### src/rtl/gr_mem_wr_arbiter.sv
// Round-robin arbiter feeding BL-word bursts from two FWFT FIFOs to one memory write port; cmd one cycle after grant.
// Stalls on cmd_rdy / wr_data_rdy; a granted burst always runs to completion; FIFO pops follow wr_data_rdy.
module gr_mem_wr_arbiter #(
    parameter int BL = 16,
    parameter int AW = 22,
    parameter int DW = 36,
    parameter int LW = 16
) (
    input  logic          rd_clk,
    input  logic          rd_rst_n,
    input  logic          enable,
    input  logic [AW-1:0] cfg_base0,
    input  logic [AW-1:0] cfg_base1,
    input  logic [LW-1:0] cfg_len0,
    input  logic [LW-1:0] cfg_len1,
    input  logic          restart0,
    input  logic          restart1,
    input  logic          burst_avail0,
    input  logic          burst_avail1,
    output logic          burst_rd_en0,
    output logic          burst_rd_en1,
    input  logic [DW-1:0] burst_rd_data0,
    input  logic [DW-1:0] burst_rd_data1,
    output logic          cmd_en,
    output logic [AW-1:0] cmd_addr,
    input  logic          cmd_rdy,
    output logic          wr_data_en,
    output logic [DW-1:0] wr_data,
    input  logic          wr_data_rdy,
    output logic [1:0]    grant,
    output logic          busy,
    output logic          err_len
);

    localparam int CW = (BL > 1) ? $clog2(BL) : 1;

    typedef enum logic [1:0] {IDLE, CMD, DATA, NEXT} state_t;

    state_t        state_q, state_d;
    logic [1:0]    grant_q, grant_d;
    logic          prio_q, prio_d;
    logic [AW-1:0] cmd_addr_q, cmd_addr_d;
    logic [CW-1:0] cnt_q, cnt_d;
    logic          err_q, err_d;
    logic [AW-1:0] addr_q [2];
    logic [AW-1:0] addr_d [2];
    logic [LW-1:0] idx_q [2];
    logic [LW-1:0] idx_d [2];
    logic [1:0]    pend_q, pend_d;

    logic [AW-1:0] base [2];
    logic [LW-1:0] len_eff [2];
    logic [1:0]    restart;
    logic          req, pick1, avail_g, last_word;

    assign base[0]    = cfg_base0;
    assign base[1]    = cfg_base1;
    assign len_eff[0] = (cfg_len0 == '0) ? LW'(1) : cfg_len0;
    assign len_eff[1] = (cfg_len1 == '0) ? LW'(1) : cfg_len1;
    assign restart    = {restart1, restart0};

    assign req       = enable & (burst_avail0 | burst_avail1);
    assign pick1     = (burst_avail0 & burst_avail1) ? prio_q : burst_avail1;
    assign avail_g   = grant_q[1] ? burst_avail1 : burst_avail0;
    assign last_word = (cnt_q == CW'(BL - 1));

    always_ff @(posedge rd_clk) begin
        if (!rd_rst_n) begin
            state_q <= IDLE;
        end else begin
            state_q <= state_d;
        end
    end

    always_comb begin
        state_d = state_q;
        case (state_q)
            IDLE:    if (req) state_d = CMD;
            CMD:     if (cmd_rdy) state_d = DATA;
            DATA:    if (wr_data_rdy && last_word) state_d = NEXT;
            NEXT:    state_d = IDLE;
            default: state_d = IDLE;
        endcase
    end

    always_comb begin
        grant_d    = grant_q;
        prio_d     = prio_q;
        cmd_addr_d = cmd_addr_q;
        cnt_d      = cnt_q;
        err_d      = err_q;
        pend_d     = pend_q;
        for (int p = 0; p < 2; p++) begin
            addr_d[p] = addr_q[p];
            idx_d[p]  = idx_q[p];
            // A granted port defers its reload to NEXT so the running burst keeps its address
            if (restart[p]) begin
                if (grant_q[p]) begin
                    pend_d[p] = 1'b1;
                end else begin
                    addr_d[p] = base[p];
                    idx_d[p]  = '0;
                end
            end
        end
        case (state_q)
            IDLE: begin
                cnt_d = '0;
                if (req) begin
                    grant_d = pick1 ? 2'b10 : 2'b01;
                    if (pick1) cmd_addr_d = restart[1] ? base[1] : addr_q[1];
                    else       cmd_addr_d = restart[0] ? base[0] : addr_q[0];
                end
            end
            DATA: begin
                if (wr_data_rdy) cnt_d = cnt_q + CW'(1);
                if (!avail_g && !last_word) err_d = 1'b1;
            end
            NEXT: begin
                for (int p = 0; p < 2; p++) begin
                    if (grant_q[p]) begin
                        pend_d[p] = 1'b0;
                        if (pend_q[p] || restart[p] || (idx_q[p] + LW'(1) == len_eff[p])) begin
                            addr_d[p] = base[p];
                            idx_d[p]  = '0;
                        end else begin
                            addr_d[p] = addr_q[p] + AW'(BL);
                            idx_d[p]  = idx_q[p] + LW'(1);
                        end
                    end
                end
                prio_d  = grant_q[0];
                grant_d = 2'b00;
            end
            default: ;
        endcase
    end

    always_ff @(posedge rd_clk) begin
        if (!rd_rst_n) begin
            grant_q    <= '0;
            prio_q     <= 1'b0;
            cmd_addr_q <= '0;
            cnt_q      <= '0;
            err_q      <= 1'b0;
            pend_q     <= '0;
            for (int p = 0; p < 2; p++) begin
                addr_q[p] <= base[p];
                idx_q[p]  <= '0;
            end
        end else begin
            grant_q    <= grant_d;
            prio_q     <= prio_d;
            cmd_addr_q <= cmd_addr_d;
            cnt_q      <= cnt_d;
            err_q      <= err_d;
            pend_q     <= pend_d;
            for (int p = 0; p < 2; p++) begin
                addr_q[p] <= addr_d[p];
                idx_q[p]  <= idx_d[p];
            end
        end
    end

    always_comb begin
        cmd_en       = (state_q == CMD);
        cmd_addr     = cmd_addr_q;
        wr_data_en   = (state_q == DATA);
        wr_data      = '0;
        burst_rd_en0 = 1'b0;
        burst_rd_en1 = 1'b0;
        if (state_q == DATA) begin
            wr_data      = grant_q[1] ? burst_rd_data1 : burst_rd_data0;
            burst_rd_en0 = grant_q[0] & wr_data_rdy;
            burst_rd_en1 = grant_q[1] & wr_data_rdy;
        end
        grant   = grant_q;
        busy    = (state_q != IDLE);
        err_len = err_q;
    end

endmodule
### config.mk
export PLATFORM = asap7
export DESIGN_NAME = gr_mem_wr_arbiter
export DESIGN_NICKNAME = d
export VERILOG_FILES = /design/src/rtl/gr_mem_wr_arbiter.sv
export SDC_FILE = /design/constraint.sdc
export NUM_CORES = 1
export LEC_CHECK = 0
export BUFFER_PORTS_ARGS = -buffer_cell BUFx2_ASAP7_75t_R
export CAP_MARGIN = 20
export CORE_MARGIN = 3
export CORE_UTILIZATION = 57
export CORNER = BC
export DETAILED_ROUTE_END_ITERATION = 7
export PLACE_DENSITY_LB_ADDON = 0.3
export SYNTH_ARGS = -nofsm -noshare
export SYNTH_HDL_FRONTEND = slang
export SYNTH_SLANG_ARGS = --single-unit
### constraint.sdc
# times in ps, capacitances in fF
create_clock -name rd_clk -period 330 [get_ports rd_clk]
set_input_delay 16.5 -clock rd_clk [delete_from_list [all_inputs] [get_ports rd_clk]]
set_output_delay 16.5 -clock rd_clk [all_outputs]
set_load 5 [all_outputs]
==> out/results.txt, run 1 <==
DRT Pass-1 Iters - 4
Vert. Die Dim - 21.5 um
number of DRC markers after the initial detailed-route iteration - 364
Inserted Clock Buffers - 9
TritonCTS clock tree - built
async set-or-reset flop fraction in the synthesized netlist - 0%
synthesized cell area - 137 um2
area of the die - 462 um2
final max-slew violation count - 0
top_reg_cell synth - DFFHQNx1_ASAP7_75t_R
total core area - 234 um2
Synth-to-Final Area Change - 17.6%
Setup crit end - addr_q[0][25]
worst-margin pin slew - 130 ps
number of levels in the clock H-tree - 3
area share of the largest cell type after synthesis - 23.4%
total number of clock tree sinks - 110
pin count of the biggest net entering global routing - 42
period utilisation layout - 96.6%
vias after detailed routing - 11.9k
number of global-route vias before repair - 11.1k
via density per instance - 7.59
final weighted congestion in routability-driven placement - 0.581
clock root buffer - BUFx4_ASAP7_75t_R
net count of the finished layout - 1604
share of synthesized area occupied by flip-flops and latches - 23.4%
DR DRC count - 0
wire length of the first global-routing pass - 5.80 mm
highest clock rate - 3140 MHz
All-Layer GR Usage - 9.66%
Setup Buffers After CTS - 0
cell-by-cell trace of the critical path - OR4x1 > BUFx3 > OR3x2 > XNOR2x2 > OAI21x1 > OR5x2 > OAI21x1 > BUFx3 > OA21x2 > AO21x1 > BUFx2
clock insertion delay at the later pin of the skew report - 52 ps
Final TNS setup - 0 ps
outcome - finished, final reports clean
final cell utilization of the core - 69.0%
average cell area after synthesis - 0.116 um2
class of the tightest hold or removal check - primary input to register
setup repair after global routing missed its margin - false
final critical-path required period - 319 ps
number of synthesized register bits - 110
cell types occupying the most area after synthesis - DFFHQNx1_ASAP7_75t_R, AND2x2_ASAP7_75t_R, AO21x1_ASAP7_75t_R
kind of capture point of the worst setup path - register
total power divided by cell area - 8460 nW/um2
WL per Instance - 2.44 um
slowest CP cell - DFFHQNx1_ASAP7_75t_R
Initial Util - 58.6%
synth unique cells - 41
critical path data required time - 374 ps
synthesis warning total - 1
category of cells accounting for the largest share of critical-path delay - simple AND/OR/NAND/NOR gates
global-route congestion overflow total - 0
number of buffers inserted by port buffering - 222
worst setup path class - register to register
fraction of layout instances using a drive strength above 1 - 51.0%
top-level port count - 223
worst r2r dst - addr_q[0][25]
worst voltage drop across the vdd grid - 3820 uV
CP Depth - 11
half-perimeter wire length after placement - 2.99 mm
synthesized instance count - 1176
synthesized net count - 1333
critical path's largest stage delay - 41 ps
total buffers and inverters traversed by the critical path - 3
clock tree buffer depth - 2
slack of the worst reg-to-reg path - 11 ps
worst slew margin relative to its limit - 59.5%
number of placement rows - 56
data arrival at the endpoint of the critical path - 363 ps
Clock Pin Slew Worst Setup and Hold Paths - 25 ps
total inserted antenna cells - 0
leakage power figure - 106 nW
overall power after layout - 1.36 mW
final hold viol count - 0
cell type with the largest total area after synthesis - DFFHQNx1_ASAP7_75t_R
startpoint kind of the worst setup timing path - register
final setup violating endpoints - 0
logic depth of the worst register-to-register path - 11
Clock Skews - 4.20 ps
final wirelength - 3.81 mm
die boundary width - 21.5 um
first element of the critical path - idx_q[0][19]
worst-path fanout max - 18
reg-to-reg critical path startpoint - idx_q[0][19]
Max-Cap Viols - 0
DRT antenna net count - 0
==> cell usage after synthesis (19+ instances only) <==
cell type and count:
AND3x1_ASAP7_75t_R 53, AO22x1_ASAP7_75t_R 21, XNOR2x2_ASAP7_75t_R 42, OAI21x1_ASAP7_75t_R 31
OR3x1_ASAP7_75t_R 66, NAND2x1_ASAP7_75t_R 71, AND2x2_ASAP7_75t_R 134, OA211x2_ASAP7_75t_R 48
OA222x2_ASAP7_75t_R 27, DFFHQNx1_ASAP7_75t_R 110, OR4x1_ASAP7_75t_R 22, INVx1_ASAP7_75t_R 104
OR2x2_ASAP7_75t_R 27, XOR2x2_ASAP7_75t_R 19, NOR2x1_ASAP7_75t_R 47, BUFx2_ASAP7_75t_R 70
OA21x2_ASAP7_75t_R 61, AO21x1_ASAP7_75t_R 108
==> what timing repair did <==
| action | CTS | global route |
|---|---|---|
| endpoints found under the hold margin | 48 | 0 |
| hold buffers | 85 | 0 |
| resized for setup | 0 | 0 |
==> worst min-delay path by stage <==
stage / slack, ps / startpoint / cells past startpoint / endpoint
floorplan: 20 / cfg_base1[0] / 1 / addr_q[0][22]
global placement: 34 / cfg_base1[3] / 2 / addr_q[0][25]
detailed placement: 34 / cfg_base1[3] / 2 / addr_q[0][25]
CTS: 0.4 / wr_data_rdy / 4 / cnt_q[3]
global route: 0.6 / cfg_base1[0] / 4 / addr_q[0][22]
finish: 2 / wr_data_rdy / 4 / cnt_q[3]
==> power breakdown <==
part	internal (mW)	switching [mW]	total, mW
clock	0.0991	0.187	0.286
sequential	0.544	0.0421	0.586
combinational	0.260	0.231	0.491
total	0.903	0.460	1.36
==> placed cells by master (no fill, tap or decap), types with 9 or more instances in the layout <==
master / count
AOI21x1_ASAP7_75t_R: 14
NAND2x1_ASAP7_75t_R: 71
XNOR2x2_ASAP7_75t_R: 42
BUFx4_ASAP7_75t_R: 9
AND2x2_ASAP7_75t_R: 134
XOR2x2_ASAP7_75t_R: 19
OA21x2_ASAP7_75t_R: 61
AO22x1_ASAP7_75t_R: 21
AND3x1_ASAP7_75t_R: 53
OR5x1_ASAP7_75t_R: 13
AND4x1_ASAP7_75t_R: 14
OR2x2_ASAP7_75t_R: 27
OA31x2_ASAP7_75t_R: 9
BUFx3_ASAP7_75t_R: 36
DFFHQNx1_ASAP7_75t_R: 110
OAI21x1_ASAP7_75t_R: 31
AO21x1_ASAP7_75t_R: 108
OA222x2_ASAP7_75t_R: 27
OR4x1_ASAP7_75t_R: 22
NOR2x1_ASAP7_75t_R: 47
OR3x1_ASAP7_75t_R: 66
BUFx2_ASAP7_75t_R: 307
OA211x2_ASAP7_75t_R: 48
INVx1_ASAP7_75t_R: 104
==> cell type report <==
type                       count  area [um2]
inverter                     104        4.55
sequential                   110        32.1
timing repair buffer         343        25.5
tap                          112        3.27
multi-input combinational    879        93.7
fill                        1277        72.5
clock inverter                 6       0.729
clock buffer                  10        1.15
==> worst min-delay path: stages <==
cell                 delay, ps
BUFx2_ASAP7_75t_R           15
OAI21x1_ASAP7_75t_R         16
OAI21x1_ASAP7_75t_R          7
AND3x1_ASAP7_75t_R          12
==> per-stage QoR <==
stage	worst slack (ps)	cells	hold slack [ps]	cell area, um2
after detailed placement	17.6	1463	34.2	153
after global routing	5.65	1564	0.615	161
final	11.2	1564	2.18	161
after global placement	19.9	1463	33.9	153
after CTS	16.3	1564	0.449	161
after floorplan	16.3	1176	20.1	137
==> sequential cells by signal, indices dropped and copies added, names as in the netlist <==
| signal | cells |
|---|---|
| addr_q | 44 |
| cmd_addr | 22 |
| cnt_q | 4 |
| err_len | 1 |
| grant | 2 |
| idx_q | 32 |
| pend_q | 2 |
| prio_q | 1 |
| state_q | 2 |
==> cell families (layout without fill, tap and decap cells) <==
logic type,count (synthesis),in the layout,synth area share (%)
and+or+nand+nor,467,467,31.5
AOI/OAI and AO/OA,350,350,29.7
buffers and inverters,187,463,8.10
DFF,110,110,23.4
xor gates and xnor gates,62,62,7.28
==> routing by layer <==
metal / global-route usage, % / vias to the layer above / routed length, um
M4: 7.84 / 115 / 787
M7: 0 / - / 0
M3: 17.6 / 844 / 1640
M1: - / 4695 / -
M6: 0 / 0 / 0
M5: 3.29 / 4 / 191
M2: 19.0 / 6211 / 1190
(Power assumes the default switching activity.)
==> inputs of run 2 (changes only) <==
==> constraint.sdc (replaced) <==
# times in ps, capacitances in fF
create_clock -name rd_clk -period 330 [get_ports rd_clk]
set_input_delay 33 -clock rd_clk [delete_from_list [all_inputs] [get_ports rd_clk]]
set_output_delay 33 -clock rd_clk [all_outputs]
set_load 5 [all_outputs]
==> out/results.txt, run 2 (synthesized netlist as in run 1, its figures left out) <==
global-route congestion overflow total - 0 (unchanged)
Inserted Clock Buffers - 9 (unchanged)
sequential power share - 43.0% (about the same)
half-perimeter wire length after placement - 3.05 mm (was 2.99 mm)
startpoint kind of the worst setup timing path - register (unchanged)
worst setup slack after placement - 23.4 ps (was 17.6 ps)
number of DRC markers after the initial detailed-route iteration - 369 (was 364)
number of buffers inserted by port buffering - 222 (unchanged)
WL per Instance - 2.50 um (was 2.44 um)
Largest register FFs - 44 (unchanged)
via density per instance - 7.75 (was 7.59)
critical path data required time - 373 ps (was 374 ps)
Clock Skews - 5.10 ps (was 4.20 ps)
pin count of the biggest net entering global routing - 53 (was 42)
total core area - 234 um2 (unchanged)
overall power after layout - 1.36 mW (about the same)
area occupied by multi-input gates - 93.7 um2 (unchanged)
final wirelength - 3.80 mm (was 3.81 mm)
share of total power in combinational logic - 35.2% (was 36.0%)
total number of clock tree sinks - 110 (unchanged)
post-route insts no fill - 1521 (was 1564)
clock insertion delay at the later pin of the skew report - 54 ps (was 52 ps)
area of the die - 462 um2 (unchanged)
All-Layer GR Usage - 9.51% (was 9.66%)
total power divided by cell area - 8640 nW/um2 (was 8460 nW/um2)
Clk network pwr share - 21.8% (was 21.0%)
total inserted antenna cells - 0 (unchanged)
fraction of layout instances using a drive strength above 1 - 49.5% (was 51.0%)
post-route cell area - 158 um2 (was 161 um2)
Net Sw Frac - 33.2% (was 33.8%)
Max-Cap Viols - 0 (unchanged)
fill count - 1261 (was 1277)
number of global-route vias before repair - 10.8k (was 11.1k)
DRT antenna net count - 0 (unchanged)
worst-margin pin slew - 112 ps (was 130 ps)
worst setup path class - register to register (unchanged)
number of placement rows - 56 (unchanged)
number of placed cells counting well taps - 1467 (was 1463)
worst voltage drop across the vdd grid - 4220 uV (was 3820 uV)
Biggest register - addr_q (unchanged)
Synth-to-Final Area Change - 15.4% (was 17.6%)
final hold viol count - 0 (unchanged)
setup repair after global routing missed its margin - false (unchanged)
Clock Pin Slew Worst Setup and Hold Paths - 24 ps (was 25 ps)
number of gates resized after CTS - 0 (unchanged)
worst-path fanout max - 18 (unchanged)
worst slew margin relative to its limit - 64.9% (was 59.5%)
data arrival at the endpoint of the critical path - 354 ps (was 363 ps)
final setup violating endpoints - 0 (unchanged)
class of the tightest hold or removal check - primary input to register (unchanged)
top-level port count - 223 (unchanged)
die boundary width - 21.5 um (unchanged)
final critical-path required period - 310 ps (was 319 ps)
TritonCTS clock tree - built (unchanged)
clock tree buffer depth - 2 (unchanged)
Vert. Die Dim - 21.5 um (unchanged)
DRT Pass-1 Iters - 4 (unchanged)
setup slack of the critical path after layout - 19.8 ps (was 11.2 ps)
vias after detailed routing - 11.8k (was 11.9k)
highest clock rate - 3220 MHz (was 3140 MHz)
clock root buffer - BUFx4_ASAP7_75t_R (unchanged)
outcome - finished, final reports clean (unchanged)
worst hold margin - 4.87 ps (was 2.18 ps)
period utilisation layout - 94.0% (was 96.6%)
commonest non-fill, non-tap cell in the layout - BUFx2_ASAP7_75t_R (unchanged)
internal power - 0.910 mW (was 0.903 mW)
kind of capture point of the worst setup path - register (unchanged)
Final TNS setup - 0 ps (unchanged)
final weighted congestion in routability-driven placement - 0.588 (was 0.581)
sequential cell area in the final layout - 32.1 um2 (unchanged)
leakage power figure - 105 nW (was 106 nW)
Initial Util - 58.6% (unchanged)
number of levels in the clock H-tree - 3 (unchanged)
final cell utilization of the core - 67.6% (was 69.0%)
net count of the finished layout - 1561 (was 1604)
P_sw - 0.454 mW (was 0.460 mW)
wire length of the first global-routing pass - 5.67 mm (was 5.80 mm)
DR DRC count - 0 (unchanged)
commonest cells after routing, fill and taps aside - BUFx2_ASAP7_75t_R, AND2x2_ASAP7_75t_R, DFFHQNx1_ASAP7_75t_R, AO21x1_ASAP7_75t_R, INVx1_ASAP7_75t_R (unchanged)
final max-slew violation count - 0 (unchanged)
placement-stage cell area - 153 um2 (about the same)
## run 2: critical path: stages, from the launching register on
cell and delay (ps):
DFFHQNx1_ASAP7_75t_R 41, OR4x1_ASAP7_75t_R 33, BUFx3_ASAP7_75t_R 24, OR3x1_ASAP7_75t_R 27, OR2x2_ASAP7_75t_R 21, XNOR2x2_ASAP7_75t_R 19, OR5x2_ASAP7_75t_R 42, OAI21x1_ASAP7_75t_R 15
BUFx3_ASAP7_75t_R 25, AO22x1_ASAP7_75t_R 23, OA222x2_ASAP7_75t_R 25
## run 2: per-layer routing
metal  vias up  GRT usage (%)  wire length [um]  share of wire [%]
M7           -              0                 0                  0
M6           0              0                 0                  0
M5           0           3.55               195                5.1
M4         103           7.79               778                 20
M3         866           17.1              1620                 43
M2        6209           18.6              1210                 32
M1        4609              -                 -                  -
## run 2: area by class of cell
type	instances	share of cell area, %
tap	112	2.07
clock buffer	13	0.951
multi-input combinational	879	59.3
timing repair buffer	300	14.3
sequential	110	20.3
inverter	104	2.88
clock inverter	3	0.185
## run 2: repair_timing
item / 4_1_cts / 5_1_grt
setup buffers: 0 / 0
hold endpoints to repair: 36 / 2
hold buffers: 36 / 2
## run 2: power groups by stage
| stage | clock network [mW] | logic [mW] | registers [mW] |
|---|---|---|---|
| after global placement | 0 | 0.464 | 0.605 |
| after global routing | 0.308 | 0.499 | 0.589 |
| final | 0.297 | 0.480 | 0.587 |
| after detailed placement | 0 | 0.468 | 0.605 |
| after floorplan | 0 | 0.374 | 0.596 |
| after CTS | 0.294 | 0.479 | 0.586 |
## run 2: final timing paths
kind                 from       endpoint  slack, ps  cells past startpoint
max reg2reg  idx_q[0][16]  addr_q[0][30]         20                     10
max          idx_q[0][16]  addr_q[0][30]         20                     10
min          cfg_base1[0]  addr_q[0][22]          5                      3
min reg2reg      cnt_q[3]       cnt_q[3]         47                      2
==> inputs of run 3 (changes only) <==
- CORE_MARGIN: 3 -> 1.2
- clock period: 330 -> 300 ps (I/O delays scaled with it)
==> out/results.txt, run 3 (synthesized netlist as in run 1, its figures left out) <==
setup slack of the critical path after layout - 1.41 ps (was 19.8 ps)
die boundary width - 17.9 um (was 21.5 um)
DRT Pass-1 Iters - 4 (unchanged)
via density per instance - 7.64 (was 7.75)
sequential cell area in the final layout - 32.1 um2 (about the same)
worst slew margin relative to its limit - 65.9% (was 64.9%)
leakage power figure - 111 nW (was 105 nW)
startpoint kind of the worst setup timing path - register (unchanged)
half-perimeter wire length after placement - 2.62 mm (was 3.05 mm)
commonest cells after routing, fill and taps aside - BUFx2_ASAP7_75t_R, AND2x2_ASAP7_75t_R, AO21x1_ASAP7_75t_R, DFFHQNx1_ASAP7_75t_R, INVx1_ASAP7_75t_R (was BUFx2_ASAP7_75t_R, AND2x2_ASAP7_75t_R, DFFHQNx1_ASAP7_75t_R, AO21x1_ASAP7_75t_R, INVx1_ASAP7_75t_R)
wire length of the first global-routing pass - 5.25 mm (was 5.67 mm)
WL per Instance - 2.15 um (was 2.50 um)
Initial Util - 58.6% (unchanged)
Clock Skews - 4.04 ps (was 5.10 ps)
Vert. Die Dim - 17.9 um (was 21.5 um)
worst setup slack after placement - -8.18 ps (was 23.4 ps)
net count of the finished layout - 1596 (was 1561)
Biggest register - addr_q (unchanged)
DR DRC count - 0 (unchanged)
first element of the critical path - idx_q[0][18] (was idx_q[0][16])
fill count - 1287 (was 1261)
critical path's largest stage delay - 45 ps (was 42 ps)
setup repair after global routing missed its margin - true (was false)
Setup crit end - addr_q[0][31] (was addr_q[0][30])
logic depth of the worst register-to-register path - 10 (unchanged)
number of buffers inserted by port buffering - 222 (unchanged)
outcome - finished, final reports clean (unchanged)
top-level port count - 223 (unchanged)
cell-by-cell trace of the critical path - OR4x1 > BUFx6f > OR3x2 > XNOR2x2 > OAI21x1 > OR5x2 > OAI21x1 > BUFx6f > AO22x1 > OA222x2 (was OR4x1 > BUFx3 > OR3x1 > OR2x2 > XNOR2x2 > OR5x2 > OAI21x1 > BUFx3 > AO22x1 > OA222x2)
area of the die - 320 um2 (was 462 um2)
commonest non-fill, non-tap cell in the layout - BUFx2_ASAP7_75t_R (unchanged)
period utilisation layout - 99.5% (was 94.0%)
Max-Cap Viols - 0 (unchanged)
total power divided by cell area - 9350 nW/um2 (was 8640 nW/um2)
Clock Pin Slew Worst Setup and Hold Paths - 25 ps (was 24 ps)
overall power after layout - 1.51 mW (was 1.36 mW)
final max-slew violation count - 0 (unchanged)
class of the tightest hold or removal check - primary input to register (unchanged)
number of DRC markers after the initial detailed-route iteration - 277 (was 369)
kind of capture point of the worst setup path - register (unchanged)
number of levels in the clock H-tree - 3 (unchanged)
clock tree buffer depth - 2 (unchanged)
final critical-path required period - 299 ps (was 310 ps)
final setup violating endpoints - 0 (unchanged)
global-route congestion overflow total - 0 (unchanged)
clock root buffer - BUFx4_ASAP7_75t_R (unchanged)
TritonCTS clock tree - built (unchanged)
final wirelength - 3.35 mm (was 3.80 mm)
slowest CP cell - DFFHQNx2_ASAP7_75t_R (was OR5x2_ASAP7_75t_R)
final weighted congestion in routability-driven placement - 0.592 (was 0.588)
slack of the worst reg-to-reg path - 1 ps (was 20 ps)
total number of clock tree sinks - 110 (unchanged)
total inserted antenna cells - 0 (unchanged)
DRT antenna net count - 0 (unchanged)
reg-to-reg critical path startpoint - idx_q[0][18] (was idx_q[0][16])
area occupied by multi-input gates - 94.1 um2 (was 93.7 um2)
worst setup path class - register to register (unchanged)
highest clock rate - 3350 MHz (was 3220 MHz)
Synth-to-Final Area Change - 18.3% (was 15.4%)
final hold viol count - 0 (unchanged)
Largest register FFs - 44 (unchanged)
number of global-route vias before repair - 11.0k (was 10.8k)
number of placement rows - 56 (unchanged)
worst r2r dst - addr_q[0][31] (was addr_q[0][30])
total core area - 234 um2 (unchanged)
All-Layer GR Usage - 12.3% (was 9.51%)
Inserted Clock Buffers - 9 (unchanged)
worst-path fanout max - 8 (was 18)
critical path data required time - 343 ps (was 373 ps)
vias after detailed routing - 11.9k (was 11.8k)
clock insertion delay at the later pin of the skew report - 51 ps (was 54 ps)
pin count of the biggest net entering global routing - 53 (unchanged)
worst voltage drop across the vdd grid - 4230 uV (was 4220 uV)
worst-margin pin slew - 109 ps (was 112 ps)
data arrival at the endpoint of the critical path - 342 ps (was 354 ps)
fraction of layout instances using a drive strength above 1 - 51.5% (was 49.5%)
run 3: cell count changes in the layout (fill, tap and decap cells not counted), moves of 2 or more:
cell and delta:
BUFx6f_ASAP7_75t_R +8, AND2x4_ASAP7_75t_R +3, AO22x2_ASAP7_75t_R +8, DFFHQNx1_ASAP7_75t_R -2, BUFx3_ASAP7_75t_R +27, AO22x1_ASAP7_75t_R -8, DFFHQNx2_ASAP7_75t_R +2, AND2x2_ASAP7_75t_R -3
run 3: worst min path at each step:
stage / start / to / slack (ps) / depth (start not counted)
3_3_place_gp: cnt_q[3] / cnt_q[3] / 45 / 2
4_1_cts: cfg_base1[3] / addr_q[0][25] / 0.1 / 3
3_5_place_dp: cnt_q[3] / cnt_q[3] / 45 / 2
6_report: cfg_base1[3] / addr_q[0][25] / 1 / 3
5_1_grt: cfg_base1[1] / addr_q[0][23] / 0.006 / 3
2_1_floorplan: cfg_base1[0] / addr_q[0][22] / 33 / 1
run 3: per-layer routing:
| layer | up-vias | routed length (um) | track usage, % |
|---|---|---|---|
| M1 | 4677 | - | - |
| M2 | 6284 | 1160 | 27.2 |
| M3 | 836 | 1600 | 24.8 |
| M4 | 82 | 492 | 5.08 |
| M5 | 0 | 94 | 2.89 |
| M6 | 0 | 0 | 0 |
| M7 | - | 0 | 0 |
run 3: power breakdown:
group	total (mW)	switching [mW]	internal, mW
Sequential	0.640	0.0418	0.598
Clock	0.328	0.188	0.140
Combinational	0.545	0.257	0.288
Total	1.51	0.487	1.03
run 3: cell type report:
type | instances | area share, %
multi-input combinational | 879 | 58.1
sequential | 110 | 19.8
timing repair buffer | 335 | 16.1
inverter | 104 | 2.81
tap | 112 | 2.02
clock buffer | 13 | 1.03
clock inverter | 2 | 0.0901
run 3: worst max-delay path, delay by kind of cell (launching register included):
family	cells	cell delay [ps]
AND/OR/NAND/NOR	3	107
flip-flops	1	45
buffers and inverters	2	38
AO/OA/AOI/OAI	4	73
XOR/XNOR	1	24
run 3: timing repair:
item	4_1_cts	5_1_grt
setup buffers	0	8
gates cloned	0	2
hold endpoints to repair	37	0
resized for setup	1	11
endpoints found under the setup margin	5	29
pin swaps	0	20
hold buffers	37	0
run 3: through the flow:
| step | hold WS (ps) | instance area [um2] | std cells | util [%] | TNS, ps |
|---|---|---|---|---|---|
| 2_1_floorplan | 33.0 | 137 | 1176 | - | -148 |
| 3_3_place_gp | 45.3 | 156 | 1493 | 66.9 | -7.31 |
| 3_5_place_dp | 45.1 | 156 | 1493 | 66.9 | -36.8 |
| 4_1_cts | 0.148 | 161 | 1545 | 68.9 | 0 |
| 5_1_grt | 0.00640 | 162 | 1555 | 69.3 | -48.0 |
| 6_report | 1.01 | 162 | 1555 | 69.3 | 0 |
